### src/rtl/pt_stage_sequencer.sv
// rtl/pt_stage_sequencer.sv - Pan-Tompkins stage chain sequencer
// Clears, gates, warms up, drains and watchdogs the differentiator/squarer/integrator chain.
module pt_stage_sequencer #(
    parameter int ND  = 4,
    parameter int NW  = 30,
    parameter int LAT = 2,
    parameter int TMO = 1000,
    parameter int CW  = 16
) (
    input  logic          clk_i,
    input  logic          rst_i,
    input  logic          start_i,
    input  logic          stop_i,
    input  logic          s_valid_i,
    output logic          s_ready_o,
    output logic          stage_clr_o,
    output logic          stage_en_o,
    output logic          out_valid_o,
    output logic          warm_done_o,
    output logic          timeout_err_o,
    output logic [2:0]    state_o,
    output logic [CW-1:0] sample_cnt_o
);

    localparam int WARM = ND + NW - 1;
    localparam int WW   = $clog2(WARM) + 1;
    localparam int TW   = $clog2(TMO) + 1;
    localparam int DW   = $clog2(LAT) + 1;

    typedef enum logic [2:0] {
        IDLE   = 3'd0,
        CLEAR  = 3'd1,
        WARMUP = 3'd2,
        RUN    = 3'd3,
        DRAIN  = 3'd4
    } state_t;

    state_t          state_q, state_d;
    logic [WW-1:0]   wcnt_q, wcnt_d;
    logic [TW-1:0]   timer_q, timer_d;
    logic [DW-1:0]   drain_q, drain_d;
    logic [LAT-1:0]  tag_sr_q, tag_sr_d;
    logic [LAT-1:0]  tag_vec;
    logic [CW-1:0]   sample_cnt_q, sample_cnt_d;
    logic            timeout_err_q, timeout_err_d;
    logic            stage_clr_q, stage_clr_d;
    logic            active, accept, tag, tmo_hit;

    always_comb begin
        active  = (state_q == WARMUP) || (state_q == RUN);
        accept  = s_valid_i & active;
        tag     = accept & (state_q == RUN);
        tmo_hit = active & ~accept & (timer_q == TW'(TMO - 1));

        state_d       = state_q;
        wcnt_d        = wcnt_q;
        drain_d       = drain_q;
        sample_cnt_d  = sample_cnt_q;
        timeout_err_d = timeout_err_q;
        if (!active || accept) begin
            timer_d = '0;
        end else begin
            timer_d = timer_q + TW'(1);
        end

        case (state_q)
            IDLE: begin
                if (start_i) begin
                    state_d = CLEAR;
                end
            end
            CLEAR: begin
                wcnt_d        = '0;
                sample_cnt_d  = '0;
                timeout_err_d = 1'b0;
                state_d       = WARMUP;
            end
            WARMUP, RUN: begin
                if (state_q == WARMUP && accept) begin
                    wcnt_d = wcnt_q + WW'(1);
                    if (wcnt_q == WW'(WARM - 1)) begin
                        state_d = RUN;
                    end
                end
                // stop outranks the watchdog, and both outrank the warm-up promotion
                if (stop_i) begin
                    state_d = DRAIN;
                    drain_d = '0;
                end else if (tmo_hit) begin
                    state_d       = DRAIN;
                    drain_d       = '0;
                    timeout_err_d = 1'b1;
                end
            end
            DRAIN: begin
                if (drain_q == DW'(LAT - 1)) begin
                    state_d = IDLE;
                end else begin
                    drain_d = drain_q + DW'(1);
                end
            end
            default: begin
                state_d = IDLE;
            end
        endcase

        if (tag && sample_cnt_q != '1) begin
            sample_cnt_d = sample_cnt_q + CW'(1);
        end

        tag_vec     = '0;
        tag_vec[0]  = tag;
        tag_sr_d    = (tag_sr_q << 1) | tag_vec;
        stage_clr_d = (state_d == CLEAR);
    end

    always_ff @(posedge clk_i) begin
        if (rst_i) begin
            state_q       <= IDLE;
            wcnt_q        <= '0;
            timer_q       <= '0;
            drain_q       <= '0;
            tag_sr_q      <= '0;
            sample_cnt_q  <= '0;
            timeout_err_q <= 1'b0;
            stage_clr_q   <= 1'b0;
        end else begin
            state_q       <= state_d;
            wcnt_q        <= wcnt_d;
            timer_q       <= timer_d;
            drain_q       <= drain_d;
            tag_sr_q      <= tag_sr_d;
            sample_cnt_q  <= sample_cnt_d;
            timeout_err_q <= timeout_err_d;
            stage_clr_q   <= stage_clr_d;
        end
    end

    assign s_ready_o     = active;
    assign stage_en_o    = accept;
    assign stage_clr_o   = stage_clr_q;
    assign out_valid_o   = tag_sr_q[LAT-1];
    assign warm_done_o   = (state_q == RUN);
    assign timeout_err_o = timeout_err_q;
    assign state_o       = state_q;
    assign sample_cnt_o  = sample_cnt_q;

endmodule

### config.mk
export PLATFORM = ihp-sg13g2
export DESIGN_NAME = pt_stage_sequencer
export DESIGN_NICKNAME = d
export VERILOG_FILES = /design/src/rtl/pt_stage_sequencer.sv
export SDC_FILE = /design/constraint.sdc
export NUM_CORES = 1
export LEC_CHECK = 0
export BUFFER_PORTS_ARGS = -buffer_cell sg13g2_buf_4
export CORE_MARGIN = 20
export CORE_UTILIZATION = 50
export CTS_CLUSTER_SIZE = 7
export DETAILED_ROUTE_END_ITERATION = 16
export HOLD_SLACK_MARGIN = 0.15
export PLACE_DENSITY = 0.82
export SYNTH_ARGS = -nofsm -noshare
export SYNTH_HDL_FRONTEND = slang
export SYNTH_SLANG_ARGS = --single-unit
### constraint.sdc
create_clock -name clk_i -period 1.3 [get_ports clk_i]
set_input_delay 0.13 -clock clk_i [delete_from_list [all_inputs] [get_ports clk_i]]
set_output_delay 0.13 -clock clk_i [all_outputs]
set_load 0.01 [all_outputs]
* Word-level counts from Yosys, hierarchy flattened
Index checks and enable logic that the tools add are counted.
Operators by class: add/sub/neg operators 4, equality and inequality tests 14, multiplexer cells 18, bitwise logic cells 6, reduce and logical (&&, ||, !) cells 14
Operators by type and width (number):
- two-way mux 16 bit | 2
- two-way mux 3 bit | 6
- adder 16 x 1 -> 16 bit (second input constant) | 1
- != test 16 bit (second input constant) | 1
- case mux 7 bit (2 select lines) | 1
- case mux 3 bit (4 select lines) | 1
- adder 11 x 1 -> 11 bit (second input constant) | 1
- == test 11 x 10 -> 1 bit (second input constant) | 1
- != test 2 bit (second input constant) | 4
- adder 7 x 1 -> 7 bit (second input constant) | 1
- == test 7 x 6 -> 1 bit (second input constant) | 1
- two-way mux 7 bit | 1
- == test 3 x 1 -> 1 bit (second input constant) | 2
- == test 3 x 2 -> 1 bit (second input constant) | 2
- two-way mux 2 bit | 3
- AND reduction 3 bit | 2
- nonzero test 2 bit | 3
- AND 1 bit | 4
- case mux 2 bit (2 select lines) | 1
- OR reduction 2 bit | 2
- == test 3 bit (second input constant) | 1
- zero test 3 bit | 1
- != test 3 bit (second input constant) | 1
- adder 2 x 1 -> 2 bit (second input constant) | 1
- other kinds (9) | 12
Word-level totals: flip-flop bits (word level) 43, output and inout bits 25, word-level logic and storage cells 64

* Logic depth before layout (Yosys ltp)
Gate-level depths: netlist of the first run.
depth after elaboration 10, depth in mapped cells 8, gate-level depth less buffers 5

* Worst setup path after synthesis of the first run
No wires, ideal clock.
path type reg-to-reg, start point reg state_q[1], in the netlist state_o[1], end point reg sample_cnt_q[13], in the netlist sample_cnt_o[13], library setup time 0.118 ns, data arrival time 1.084 ns, data required time 1.182 ns, slack 0.098 ns, cell stages (with the launch flop) 8, path buffers 2, cells stage by stage dfrbpq_1 > buf_8 > nor2b_2 > nand4_1 > buf_4 > nor2b_2 > and4_1 > mux2_1
Between the ends: longest elaborated chain between the ends 6, elaborated cells between the ends (all ways) 9, those cells by class eq/ne (3); mux (1); bitwise (2); reduce/logical (3)
RTL lines:
- start: declaration | line 38 | state_t state_q, state_d;
- start signal: assignment | line 128 | state_q <= state_d;
- == test 3 x 2 -> 1 bit | line 50 | active = (state_q == WARMUP) || (state_q == RUN);
- logical OR 1 bit * | line 50
- net s_ready_o | line 15 | output logic s_ready_o,
- AND 1 bit * | line 51 | accept = s_valid_i & active;
- AND 1 bit * | line 52 | tag = accept & (state_q == RUN);
- logical AND 1 bit * | line 107 | if (tag && sample_cnt_q != '1) begin
- two-way mux 16 bit / nonzero test 2 bit (equally long branches)
- end signal: assignment | line 133 | sample_cnt_q <= sample_cnt_d;
- end: declaration | line 44 | logic [CW-1:0] sample_cnt_q, sample_cnt_d;
Mark *: on every way through the listed nets, which the timed path passes. The rest lies on a longest branch. A chain may end at the register's enable or synchronous reset.

* Worst setup path in the final report of the first run
start point reg sample_cnt_q[0], in the netlist sample_cnt_o[0], end point reg sample_cnt_q[10], in the netlist sample_cnt_o[10]
Between the ends: longest elaborated chain between the ends 3, elaborated cells between the ends (all ways) 5, those cells by class add/sub (1); eq/ne (1); mux (1); reduce/logical (2)
RTL lines:
- parallel branches: the longest is 3 deep, another holds adder 16 x 1 -> 16 bit
Parallel ways; which one is timed is not known.

==> flow_metrics.env, run 1 <==
export IMPL_status="completed"
export IMPL_clockPowerShare_pct=22.5
export IMPL_crit_path_start_kind="flip-flop"
export IMPL_hold_start="rst_i"
export IMPL_finClkSkew_ps=4.41
export IMPL_endpoint_kind="flip-flop"
export IMPL_hold_path_cell_count=3
export IMPL_fin_crit_sh_pct=97.3
export IMPL_die_w_um=130
export IMPL_combPwrFrac_pct=5.3
export IMPL_cts_buffers=9
export IMPL_p_sw_share_pct=15.2
export IMPL_cts_tree="done"
export IMPL_timing_fmax_mhz=791
export IMPL_drt_initial_drc_count=103
export IMPL_rsz0062_at_grt="yes"
export IMPL_initial_core_util_pct=51.9
export IMPL_place_area_um2=4890
export IMPL_report_final_setup_viol=0
export IMPL_synth_seq_area_share_pct=52.0
export IMPL_crit_arrival_ps=1370
export IMPL_cp_max_fo=8
export IMPL_vias_per_cell=5.50
export IMPL_timing_slew_headroom_pct=89.4
export IMPL_worstSetupPathType="reg -> reg"
export IMPL_r2r_end="sample_cnt_o[10]$_SDFFE_PP0P_"
export IMPL_ys_flop_type="dfrbpq_1"
export IMPL_grt_start_max_net_pins=9
export IMPL_gp_congestion=0.498
export IMPL_ys_ff_latch=43
export IMPL_final_max_slew_viol_count=0
export IMPL_insertion_delay_ps=220
export IMPL_die_height_um=130
export IMPL_yosysWarnings=1
export IMPL_drv_fanout=0
export IMPL_fin_nets=364
export IMPL_coreArea_um2=7800
export IMPL_finalSetupTns_ps=0
export IMPL_first_global_vias=1929
export IMPL_antenna_found_initial=0
export IMPL_dp_hpwl_um=5600
export IMPL_overflow=0
export IMPL_timing_rr_start="sample_cnt_o[0]$_SDFFE_PP0P_"
export IMPL_vdd_ir_drop_max_uv=3480
export IMPL_hold_path_class="in -> reg"
export IMPL_max_cap_viol_count=0
export IMPL_syn_area_per_cell_um2=16.8
export IMPL_layout_min_cycle_time_ps=1260
export IMPL_route_vias_total=1991
export IMPL_wire_per_inst_um=20.3
export IMPL_root_buffer="buf_4"
export IMPL_finalInstanceArea_um2=5200
export IMPL_syn_area_um2=4050
export IMPL_final_cell_mix="dfrbpq_1, tiehi, buf_1, buf_4, nor2_1"
export IMPL_worst_slew_pin_slew_ps=267
export IMPL_dr_pass1_iters=4
export IMPL_hold_viol_final=0
export IMPL_clock_sinks=43
export IMPL_portBuffers=29
export IMPL_switching_power_w=0.000379
export IMPL_die_area_um2=16900
export IMPL_clkSlewWorstSetupHoldPaths_ps=40
export IMPL_seq_power_share_pct=72.2
export IMPL_wl_um=7350
export IMPL_ys_types=32
export IMPL_ios=30
export IMPL_area_growth_pct=28.5
export IMPL_rows=23
export IMPL_drc=0
export IMPL_grt_pass1_wl_um=11700
export IMPL_worst_hold_path_endpoint="sample_cnt_o[10]$_SDFFE_PP0P_"
export IMPL_antenna_cells=0
export IMPL_htree_num_levels=3
export IMPL_ant_nets=0
export IMPL_clockBufferDepth=2
export IMPL_cellLeakagePower_nw=187
export IMPL_cp_required_ps=1410
export IMPL_well_tap_count=0
export IMPL_r2r_cells=6
export IMPL_grt_usage_pct=6.01
export IMPL_drive_gt1_share_pct=12.4
export IMPL_r2r_setup_slack_ps=40
export IMPL_internal_power_w=0.00212
export IMPL_p_per_area_nw_per_um2=481
export IMPL_syn_inst=241
## power groups by stage
stage	Clock (W)	Combinational [W]	Sequential, W
after CTS	0.000579	0.000122	0.00181
after detailed placement	0	0.000116	0.00183
after global placement	0	0.000113	0.00183
final	0.000563	0.000132	0.00181
after global routing	0.000630	0.000145	0.00180
after floorplan	0	0.0000780	0.00183
## worst max-delay path by stage
stage	from	to	slack [ps]
finish	sample_cnt_o[0]$_SDFFE_PP0P_	sample_cnt_o[10]$_SDFFE_PP0P_	40
global route	sample_cnt_o[0]$_SDFFE_PP0P_	sample_cnt_o[12]$_SDFFE_PP0P_	-40
CTS	sample_cnt_o[0]$_SDFFE_PP0P_	sample_cnt_o[14]$_SDFFE_PP0P_	30
detailed placement	sample_cnt_o[0]$_SDFFE_PP0P_	sample_cnt_o[14]$_SDFFE_PP0P_	50
global placement	sample_cnt_o[0]$_SDFFE_PP0P_	sample_cnt_o[14]$_SDFFE_PP0P_	80
floorplan	state_o[1]$_SDFF_PP0_	sample_cnt_o[13]$_SDFFE_PP0P_	100
## kinds of logic after synthesis
family          after synthesis  synth area share (%)
simple gates                109                  24.7
compound gates               50                  12.2
flops                        43                  52.0
buf+inv                      20                  4.26
xor+xnor                     16                  5.74
mux                           2                 0.897
other cells                   1                 0.179
## critical path: stages (launching register included)
cell      delay, ps
dfrbpq_1        270
nand3_1         180
buf_1           140
nor2_2          130
nand4_1         180
mux2_1          160
a21o_1          100
## layer usage
metal	wire length, µm	GRT usage, %
Metal5	0	0
Metal3	2740	7.98
Metal4	307	0
Metal2	4300	17.4
## repair_timing
item / in CTS / in global routing
hold endpoints to repair: 5 / 0
endpoints found under the setup margin: 0 / 11
hold buffers: 3 / 0
resized for setup: 0 / 2
setup buffers: 0 / 13
## Yosys cell counts, drive strengths merged (2+ instances only)
cell     n  area (µm²)
nand3   12         109
xor2     8         116
and4     3        43.5
a22oi    6        65.1
nor3     6        54.4
and2     5        45.4
a21o     7        88.9
nand3b   5        63.5
inv     12        65.3
mux2     2        36.3
nor2    29         214
xnor2    8         116
nor2b    6        61.7
a21oi   18         169
o21ai   19         172
and3     4        50.8
nand2b   4        36.3
nand2   18         131
buf      8         107
nand4   10         109
dfrbpq  43        2110
nor4     4        43.5
## cell type report
| type | count | area (µm²) |
|---|---|---|
| fill | 400 | 2600 |
| clock buffer | 9 | 131 |
| timing repair buffer | 73 | 784 |
| sequential | 43 | 2110 |
| inverter | 12 | 65.3 |
| tie | 43 | 312 |
| clock inverter | 5 | 27.2 |
| multi-input combinational | 177 | 1770 |
## flip-flops by register name, indices dropped and copies added, names as in the netlist
name,flops
state_o,3
sample_cnt_o,16
drain_q,2
wcnt_q,7
stage_clr_o,1
timeout_err_o,1
tag_sr_q,2
timer_q,11
## through the flow
step                      std cells  power (W)  utilization [%]  setup WS, ps  hold slack (ps)
final                           362    0.00250             66.6          35.2              174
after floorplan                 283    0.00191                -          98.3              226
after CTS                       349    0.00251             65.3          32.4              164
after global placement          332    0.00194             62.6          75.9              257
after detailed placement        332    0.00195             62.6          54.0              256
after global routing            362    0.00258             66.6         -39.5              164
Power figures use the tool's default switching activity.
==> run 2: changes to the inputs <==
--- a/config.mk
+++ b/config.mk
@@ -5,7 +5,7 @@
 export SDC_FILE = /design/constraint.sdc
 export NUM_CORES = 1
 export LEC_CHECK = 0
-export BUFFER_PORTS_ARGS = -buffer_cell sg13g2_buf_4
+export BUFFER_PORTS_ARGS = -buffer_cell sg13g2_buf_1
 export CORE_MARGIN = 20
 export CORE_UTILIZATION = 50
 export CTS_CLUSTER_SIZE = 7
@@ -15,3 +15,4 @@
 export SYNTH_ARGS = -nofsm -noshare
 export SYNTH_HDL_FRONTEND = slang
 export SYNTH_SLANG_ARGS = --single-unit
+export TNS_END_PERCENT = 20
==> run 2 against run 1 <==
Net effect: core utilization decreased by 3.9 points; wire length decreased by 5.0%; cell area decreased by 5.8%; setup slack improved by 52 ps; clock power increased by 0.7%; count of clock-buffer cells in the layout unchanged; via count decreased by 2.8%; register-to-register slack improved by 50 ps; hold slack improved by 35 ps; critical endpoint is now sample_cnt_o[12]$_SDFFE_PP0P_; largest cell class unchanged.
==> flow_metrics.env, run 2 (synthesized netlist as in run 1, its figures left out) <==
export IMPL_status="completed"
export IMPL_r2r_cells=6
export IMPL_ff_latch_area_um2=2110
export IMPL_drv_fanout=0
export IMPL_hold_ws_ps=209
export IMPL_final_max_slew_viol_count=0
export IMPL_die_w_um=130
export IMPL_antenna_found_initial=0
export IMPL_final_cell_mix="buf_1, dfrbpq_1, tiehi, nor2_1, o21ai_1"
export IMPL_crit_chain="nand3_1 -> nor4_1 -> buf_1 -> a21oi_1 -> o21ai_1 -> o21ai_1"
export IMPL_fin_crit_sh_pct=93.3
export IMPL_use_metal4_pct=0
export IMPL_coreArea_um2=7800
export IMPL_wl_metal3_um=2640
export IMPL_timing_slew_headroom_pct=89.5
export IMPL_max_cap_viol_count=0
export IMPL_drive_gt1_share_pct=4.29
export IMPL_cpPeakStageDelay_ps=250
export IMPL_finalInstanceArea_um2=4900
export IMPL_cp_max_fo=7
export IMPL_grt_usage_pct=5.89
export IMPL_dp_hpwl_um=5490
export IMPL_crit_buf_inv=1
export IMPL_grt_pass1_wl_um=11300
export IMPL_final_common_cell="buf_1"
export IMPL_cts_tree="done"
export IMPL_report_final_setup_viol=0
export IMPL_root_buffer="buf_4"
export IMPL_grt_start_max_net_pins=9
export IMPL_rows=23
export IMPL_die_area_um2=16900
export IMPL_cts_buffers=9
export IMPL_vdd_ir_drop_max_uv=6240
export IMPL_cp_required_ps=1400
export IMPL_largest_reg_flops=16
export IMPL_dr_pass1_iters=4
export IMPL_well_tap_count=0
export IMPL_portBuffers=29
export IMPL_area_growth_pct=21.0
export IMPL_hold_viol_final=0
export IMPL_overflow=0
export IMPL_crit_arrival_ps=1310
export IMPL_crit_path_top_delay_cell="dfrbpq_1"
export IMPL_htree_num_levels=3
export IMPL_vias_per_cell=5.53
export IMPL_layout_min_cycle_time_ps=1210
export IMPL_drc=0
export IMPL_antenna_cells=0
export IMPL_initial_core_util_pct=51.9
export IMPL_clock_sinks=43
export IMPL_multi_input_area_um2=1760
export IMPL_grt_use_metal3_pct=7.79
export IMPL_wl_metal4_um=317
export IMPL_crit_cells=6
export IMPL_clockBufferDepth=2
export IMPL_p_per_area_nw_per_um2=508
export IMPL_rsz0062_at_grt="no"
export IMPL_cellLeakagePower_nw=200
export IMPL_cp_top_family="simple AND/OR/NAND/NOR gates"
export IMPL_drt_initial_drc_count=136
export IMPL_route_vias_total=1936
export IMPL_ios=30
export IMPL_hold_path_cell_count=3
export IMPL_fin_nets=352
export IMPL_place_area_um2=4680
export IMPL_grt_use_metal2_pct=17.1
export IMPL_hold_path_class="in -> reg"
export IMPL_ant_nets=0
export IMPL_die_height_um=130
export IMPL_nFillCells=417
export IMPL_wire_per_inst_um=20.0
export IMPL_gp_congestion=0.499
export IMPL_clkSlewWorstSetupHoldPaths_ps=50
export IMPL_cp_common_cell="o21ai_1"
export IMPL_insertion_delay_ps=230
export IMPL_finClkSkew_ps=4.88
export IMPL_endpoint_kind="flip-flop"
export IMPL_crit_path_start_kind="flip-flop"
export IMPL_wl_metal2_um=4030
export IMPL_wl_um=6990
export IMPL_cts_resized=0
export IMPL_first_global_vias=1897
export IMPL_top_usage_layer="Metal2"
export IMPL_timing_fmax_mhz=824
export IMPL_worst_slew_pin_slew_ps=264
export IMPL_finalSetupTns_ps=0
export IMPL_worstSetupPathType="reg -> reg"
## run 2: changes by cell type in the layout (fill, tap and decap cells not counted)
cell           previous run  this run
a21oi_1                  16        17
a21oi_2                   2         1
buf_1                    40        57
buf_4                    38         9
buf_8                     1         2
dlygate4sd3_1             3         2
nor3_1                    5         6
nor3_2                    1         0
## run 2: where the power goes
part,internal [W],switching [W]
clock network,0.000266,0.000301
registers,0.00180,0.00000729
logic,0.0000462,0.0000708
total,0.00211,0.000379
## run 2: worst paths after layout
| path | from | slack, ps | end |
|---|---|---|---|
| max reg2reg | sample_cnt_o[1]$_SDFFE_PP0P_ | 90 | sample_cnt_o[12]$_SDFFE_PP0P_ |
| min | rst_i | 210 | wcnt_q[0]$_SDFFE_PP0P_ |
| min reg2reg | tag_sr_q[0]$_SDFF_PP0_ | 270 | tag_sr_q[1]$_SDFF_PP0_ |
| max | sample_cnt_o[1]$_SDFFE_PP0P_ | 90 | sample_cnt_o[12]$_SDFFE_PP0P_ |
## run 2: cell type report
class / instances / area share, %
tie: 43 / 6.37
sequential: 43 / 43.0
clock buffer: 9 / 2.67
multi-input combinational: 177 / 36.0
clock inverter: 5 / 0.556
timing repair buffer: 61 / 10.1
inverter: 12 / 1.33
## run 2: layer usage
metal	vias to the layer above	part of all wire, %
Metal5	-	0
Metal4	0	4.5
Metal3	65	38
Metal2	825	58
Metal1	1046	-
## run 2: worst reg2reg max path: stages (launching register included)
cell and delay [ps]:
dfrbpq_1 250, nand3_1 210, nor4_1 180, buf_1 150, a21oi_1 80, o21ai_1 130
o21ai_1 90
## run 2: stage by stage
stage | total power [W] | setup WS [ps] | utilization (%) | instances
floorplan | 0.00191 | 98.3 | - | 283
global placement | 0.00193 | 128 | 60.0 | 333
detailed placement | 0.00193 | 60.9 | 60.0 | 333
CTS | 0.00250 | 36.9 | 62.5 | 349
global route | 0.00258 | 18.4 | 62.8 | 350
finish | 0.00249 | 87.1 | 62.8 | 350
## run 2: timing repair
item / CTS / global route
setup buffers: 0 / 1
setup endpoints to repair: 0 / 6
endpoints found under the hold margin: 3 / 0
hold buffers: 2 / 0
==> run 3: changes to the inputs <==
--- a/config.mk
+++ b/config.mk
@@ -11,7 +11,7 @@
 export CTS_CLUSTER_SIZE = 7
 export DETAILED_ROUTE_END_ITERATION = 16
 export HOLD_SLACK_MARGIN = 0.15
-export PLACE_DENSITY = 0.82
+export PLACE_DENSITY = 0.72
 export SYNTH_ARGS = -nofsm -noshare
 export SYNTH_HDL_FRONTEND = slang
 export SYNTH_SLANG_ARGS = --single-unit
==> run 3 against run 2 <==
Net effect: cell area decreased by 0.44%; hold slack got worse by 37 ps; register-to-register slack about the same; critical path type unchanged; largest power group unchanged.
==> flow_metrics.env, run 3 (synthesized netlist as in run 1, its figures left out) <==
export IMPL_status="completed"
export IMPL_finalSetupTns_ps=0
export IMPL_final_cell_count_no_fill=349
export IMPL_clock_sinks=43
export IMPL_insertion_delay_ps=230
export IMPL_clkSlewWorstSetupHoldPaths_ps=50
export IMPL_vdd_ir_drop_max_uv=5010
export IMPL_cp_common_cell="a21o_1"
export IMPL_vias_per_cell=5.46
export IMPL_drive_gt1_share_pct=5.16
export IMPL_final_cell_mix="buf_1, dfrbpq_1, tiehi, nor2_1, o21ai_1"
export IMPL_root_buffer="buf_4"
export IMPL_layout_min_cycle_time_ps=1220
export IMPL_cp_max_fo=6
export IMPL_grt_usage_pct=5.82
export IMPL_wl_metal3_um=2750
export IMPL_cpPeakStageDelay_ps=270
export IMPL_seq_power_share_pct=72.6
export IMPL_hold_viol_final=0
export IMPL_max_cap_viol_count=0
export IMPL_dr_pass1_iters=4
export IMPL_crit_chain="nand4_1 -> or4_1 -> a21oi_2 -> buf_2 -> a21o_1 -> a21o_1"
export IMPL_final_max_slew_viol_count=0
export IMPL_htree_num_levels=3
export IMPL_die_height_um=130
export IMPL_wl_um=6960
export IMPL_overflow=0
export IMPL_worst_slew_pin_slew_ps=293
export IMPL_switching_power_w=0.000379
export IMPL_timing_fmax_mhz=822
export IMPL_crit_arrival_ps=1330
export IMPL_cts_tree="done"
export IMPL_hold_path_class="in -> reg"
export IMPL_combPwrFrac_pct=4.5
export IMPL_clockBufferDepth=2
export IMPL_coreArea_um2=7800
export IMPL_wl_metal4_um=92
export IMPL_drc=0
export IMPL_gp_congestion=0.497
export IMPL_rows=23
export IMPL_well_tap_count=0
export IMPL_p_sw_share_pct=15.3
export IMPL_fin_crit_sh_pct=93.6
export IMPL_endpoint_kind="flip-flop"
export IMPL_place_inst=331
export IMPL_antenna_cells=0
export IMPL_hold_ws_ps=172
export IMPL_grt_start_max_net_pins=9
export IMPL_ant_nets=0
export IMPL_p_per_area_nw_per_um2=510
export IMPL_internal_power_w=0.00211
export IMPL_wire_per_inst_um=19.9
export IMPL_finClkSkew_ps=4.48
export IMPL_rsz0062_at_grt="no"
export IMPL_cellLeakagePower_nw=198
export IMPL_ios=30
export IMPL_worstSetupPathType="reg -> reg"
export IMPL_wl_metal2_um=4110
export IMPL_crit_path_top_delay_cell="or4_1"
export IMPL_clockPowerShare_pct=22.8
export IMPL_first_global_vias=1839
export IMPL_final_common_cell="buf_1"
export IMPL_fin_nets=351
export IMPL_cp_required_ps=1410
export IMPL_timing_slew_headroom_pct=88.3
export IMPL_portBuffers=29
export IMPL_antenna_found_initial=0
export IMPL_die_w_um=130
export IMPL_route_vias_total=1906
export IMPL_die_area_um2=16900
export IMPL_grt_pass1_wl_um=11200
export IMPL_largest_reg_flops=16
export IMPL_total_power_w=0.00248
export IMPL_drt_initial_drc_count=99
export IMPL_initial_core_util_pct=51.9
export IMPL_fin_util_pct=62.5
export IMPL_dp_hpwl_um=5360
export IMPL_crit_path_start_kind="flip-flop"
export IMPL_cts_buffers=9
export IMPL_drv_fanout=0
export IMPL_report_final_setup_viol=0
export IMPL_area_growth_pct=20.4
run 3: final timing paths:
kind              slack [ps]                             to                          from  cells past startpoint
setup / recovery          80  sample_cnt_o[14]$_SDFFE_PP0P_  sample_cnt_o[3]$_SDFFE_PP0P_                      6
hold / removal           170     timeout_err_o$_SDFFE_PP0P_                        stop_i                      3
setup reg to reg          80  sample_cnt_o[14]$_SDFFE_PP0P_  sample_cnt_o[3]$_SDFFE_PP0P_                      6
hold reg to reg          270        drain_q[1]$_SDFFE_PP0P_       drain_q[1]$_SDFFE_PP0P_                      2
run 3: layout make-up:
| type | count | area, µm² |
|---|---|---|
| clock buffer | 9 | 131 |
| multi-input combinational | 177 | 1770 |
| inverter | 12 | 65.3 |
| tie | 43 | 312 |
| sequential | 43 | 2110 |
| fill | 426 | 2930 |
| clock inverter | 5 | 27.2 |
| timing repair buffer | 60 | 466 |
run 3: per-stage QoR:
| step | setup slack (ps) | area, µm² |
|---|---|---|
| 2_1_floorplan | 98.3 | 4350 |
| 3_3_place_gp | 75.4 | 4670 |
| 3_5_place_dp | 42.0 | 4670 |
| 4_1_cts | 13.9 | 4840 |
| 5_1_grt | 1.41 | 4880 |
| 6_report | 83.5 | 4880 |
run 3: critical path, delay by kind of cell (launching register included):
family	cells	cell delay, ps
flip-flops	1	230
buffers and inverters	1	120
AO/OA/AOI/OAI	3	280
AND/OR/NAND/NOR	2	470
run 3: what timing repair did:
| item | in CTS | in global routing |
|---|---|---|
| setup buffers | 0 | 3 |
| hold buffers | 1 | 0 |
| endpoints found under the setup margin | 0 | 10 |
| endpoints found under the hold margin | 2 | 0 |
| gates resized for setup | 0 | 2 |
run 3: routing by layer:
layer	global-route usage [%]	part of all wire [%]	vias to the layer above
Metal5	0	0	-
Metal4	0	1.3	0
Metal3	7.92	40	19
Metal2	16.6	59	843
Metal1	-	-	1044
run 3: power groups by stage:
| stage | Sequential (W) | Combinational (W) | Clock [W] |
|---|---|---|---|
| 2_1_floorplan | 0.00183 | 0.0000780 | 0 |
| 5_1_grt | 0.00180 | 0.000128 | 0.000642 |
| 3_5_place_dp | 0.00183 | 0.000107 | 0 |
| 6_report | 0.00180 | 0.000113 | 0.000567 |
| 4_1_cts | 0.00180 | 0.000109 | 0.000589 |
| 3_3_place_gp | 0.00183 | 0.000105 | 0 |
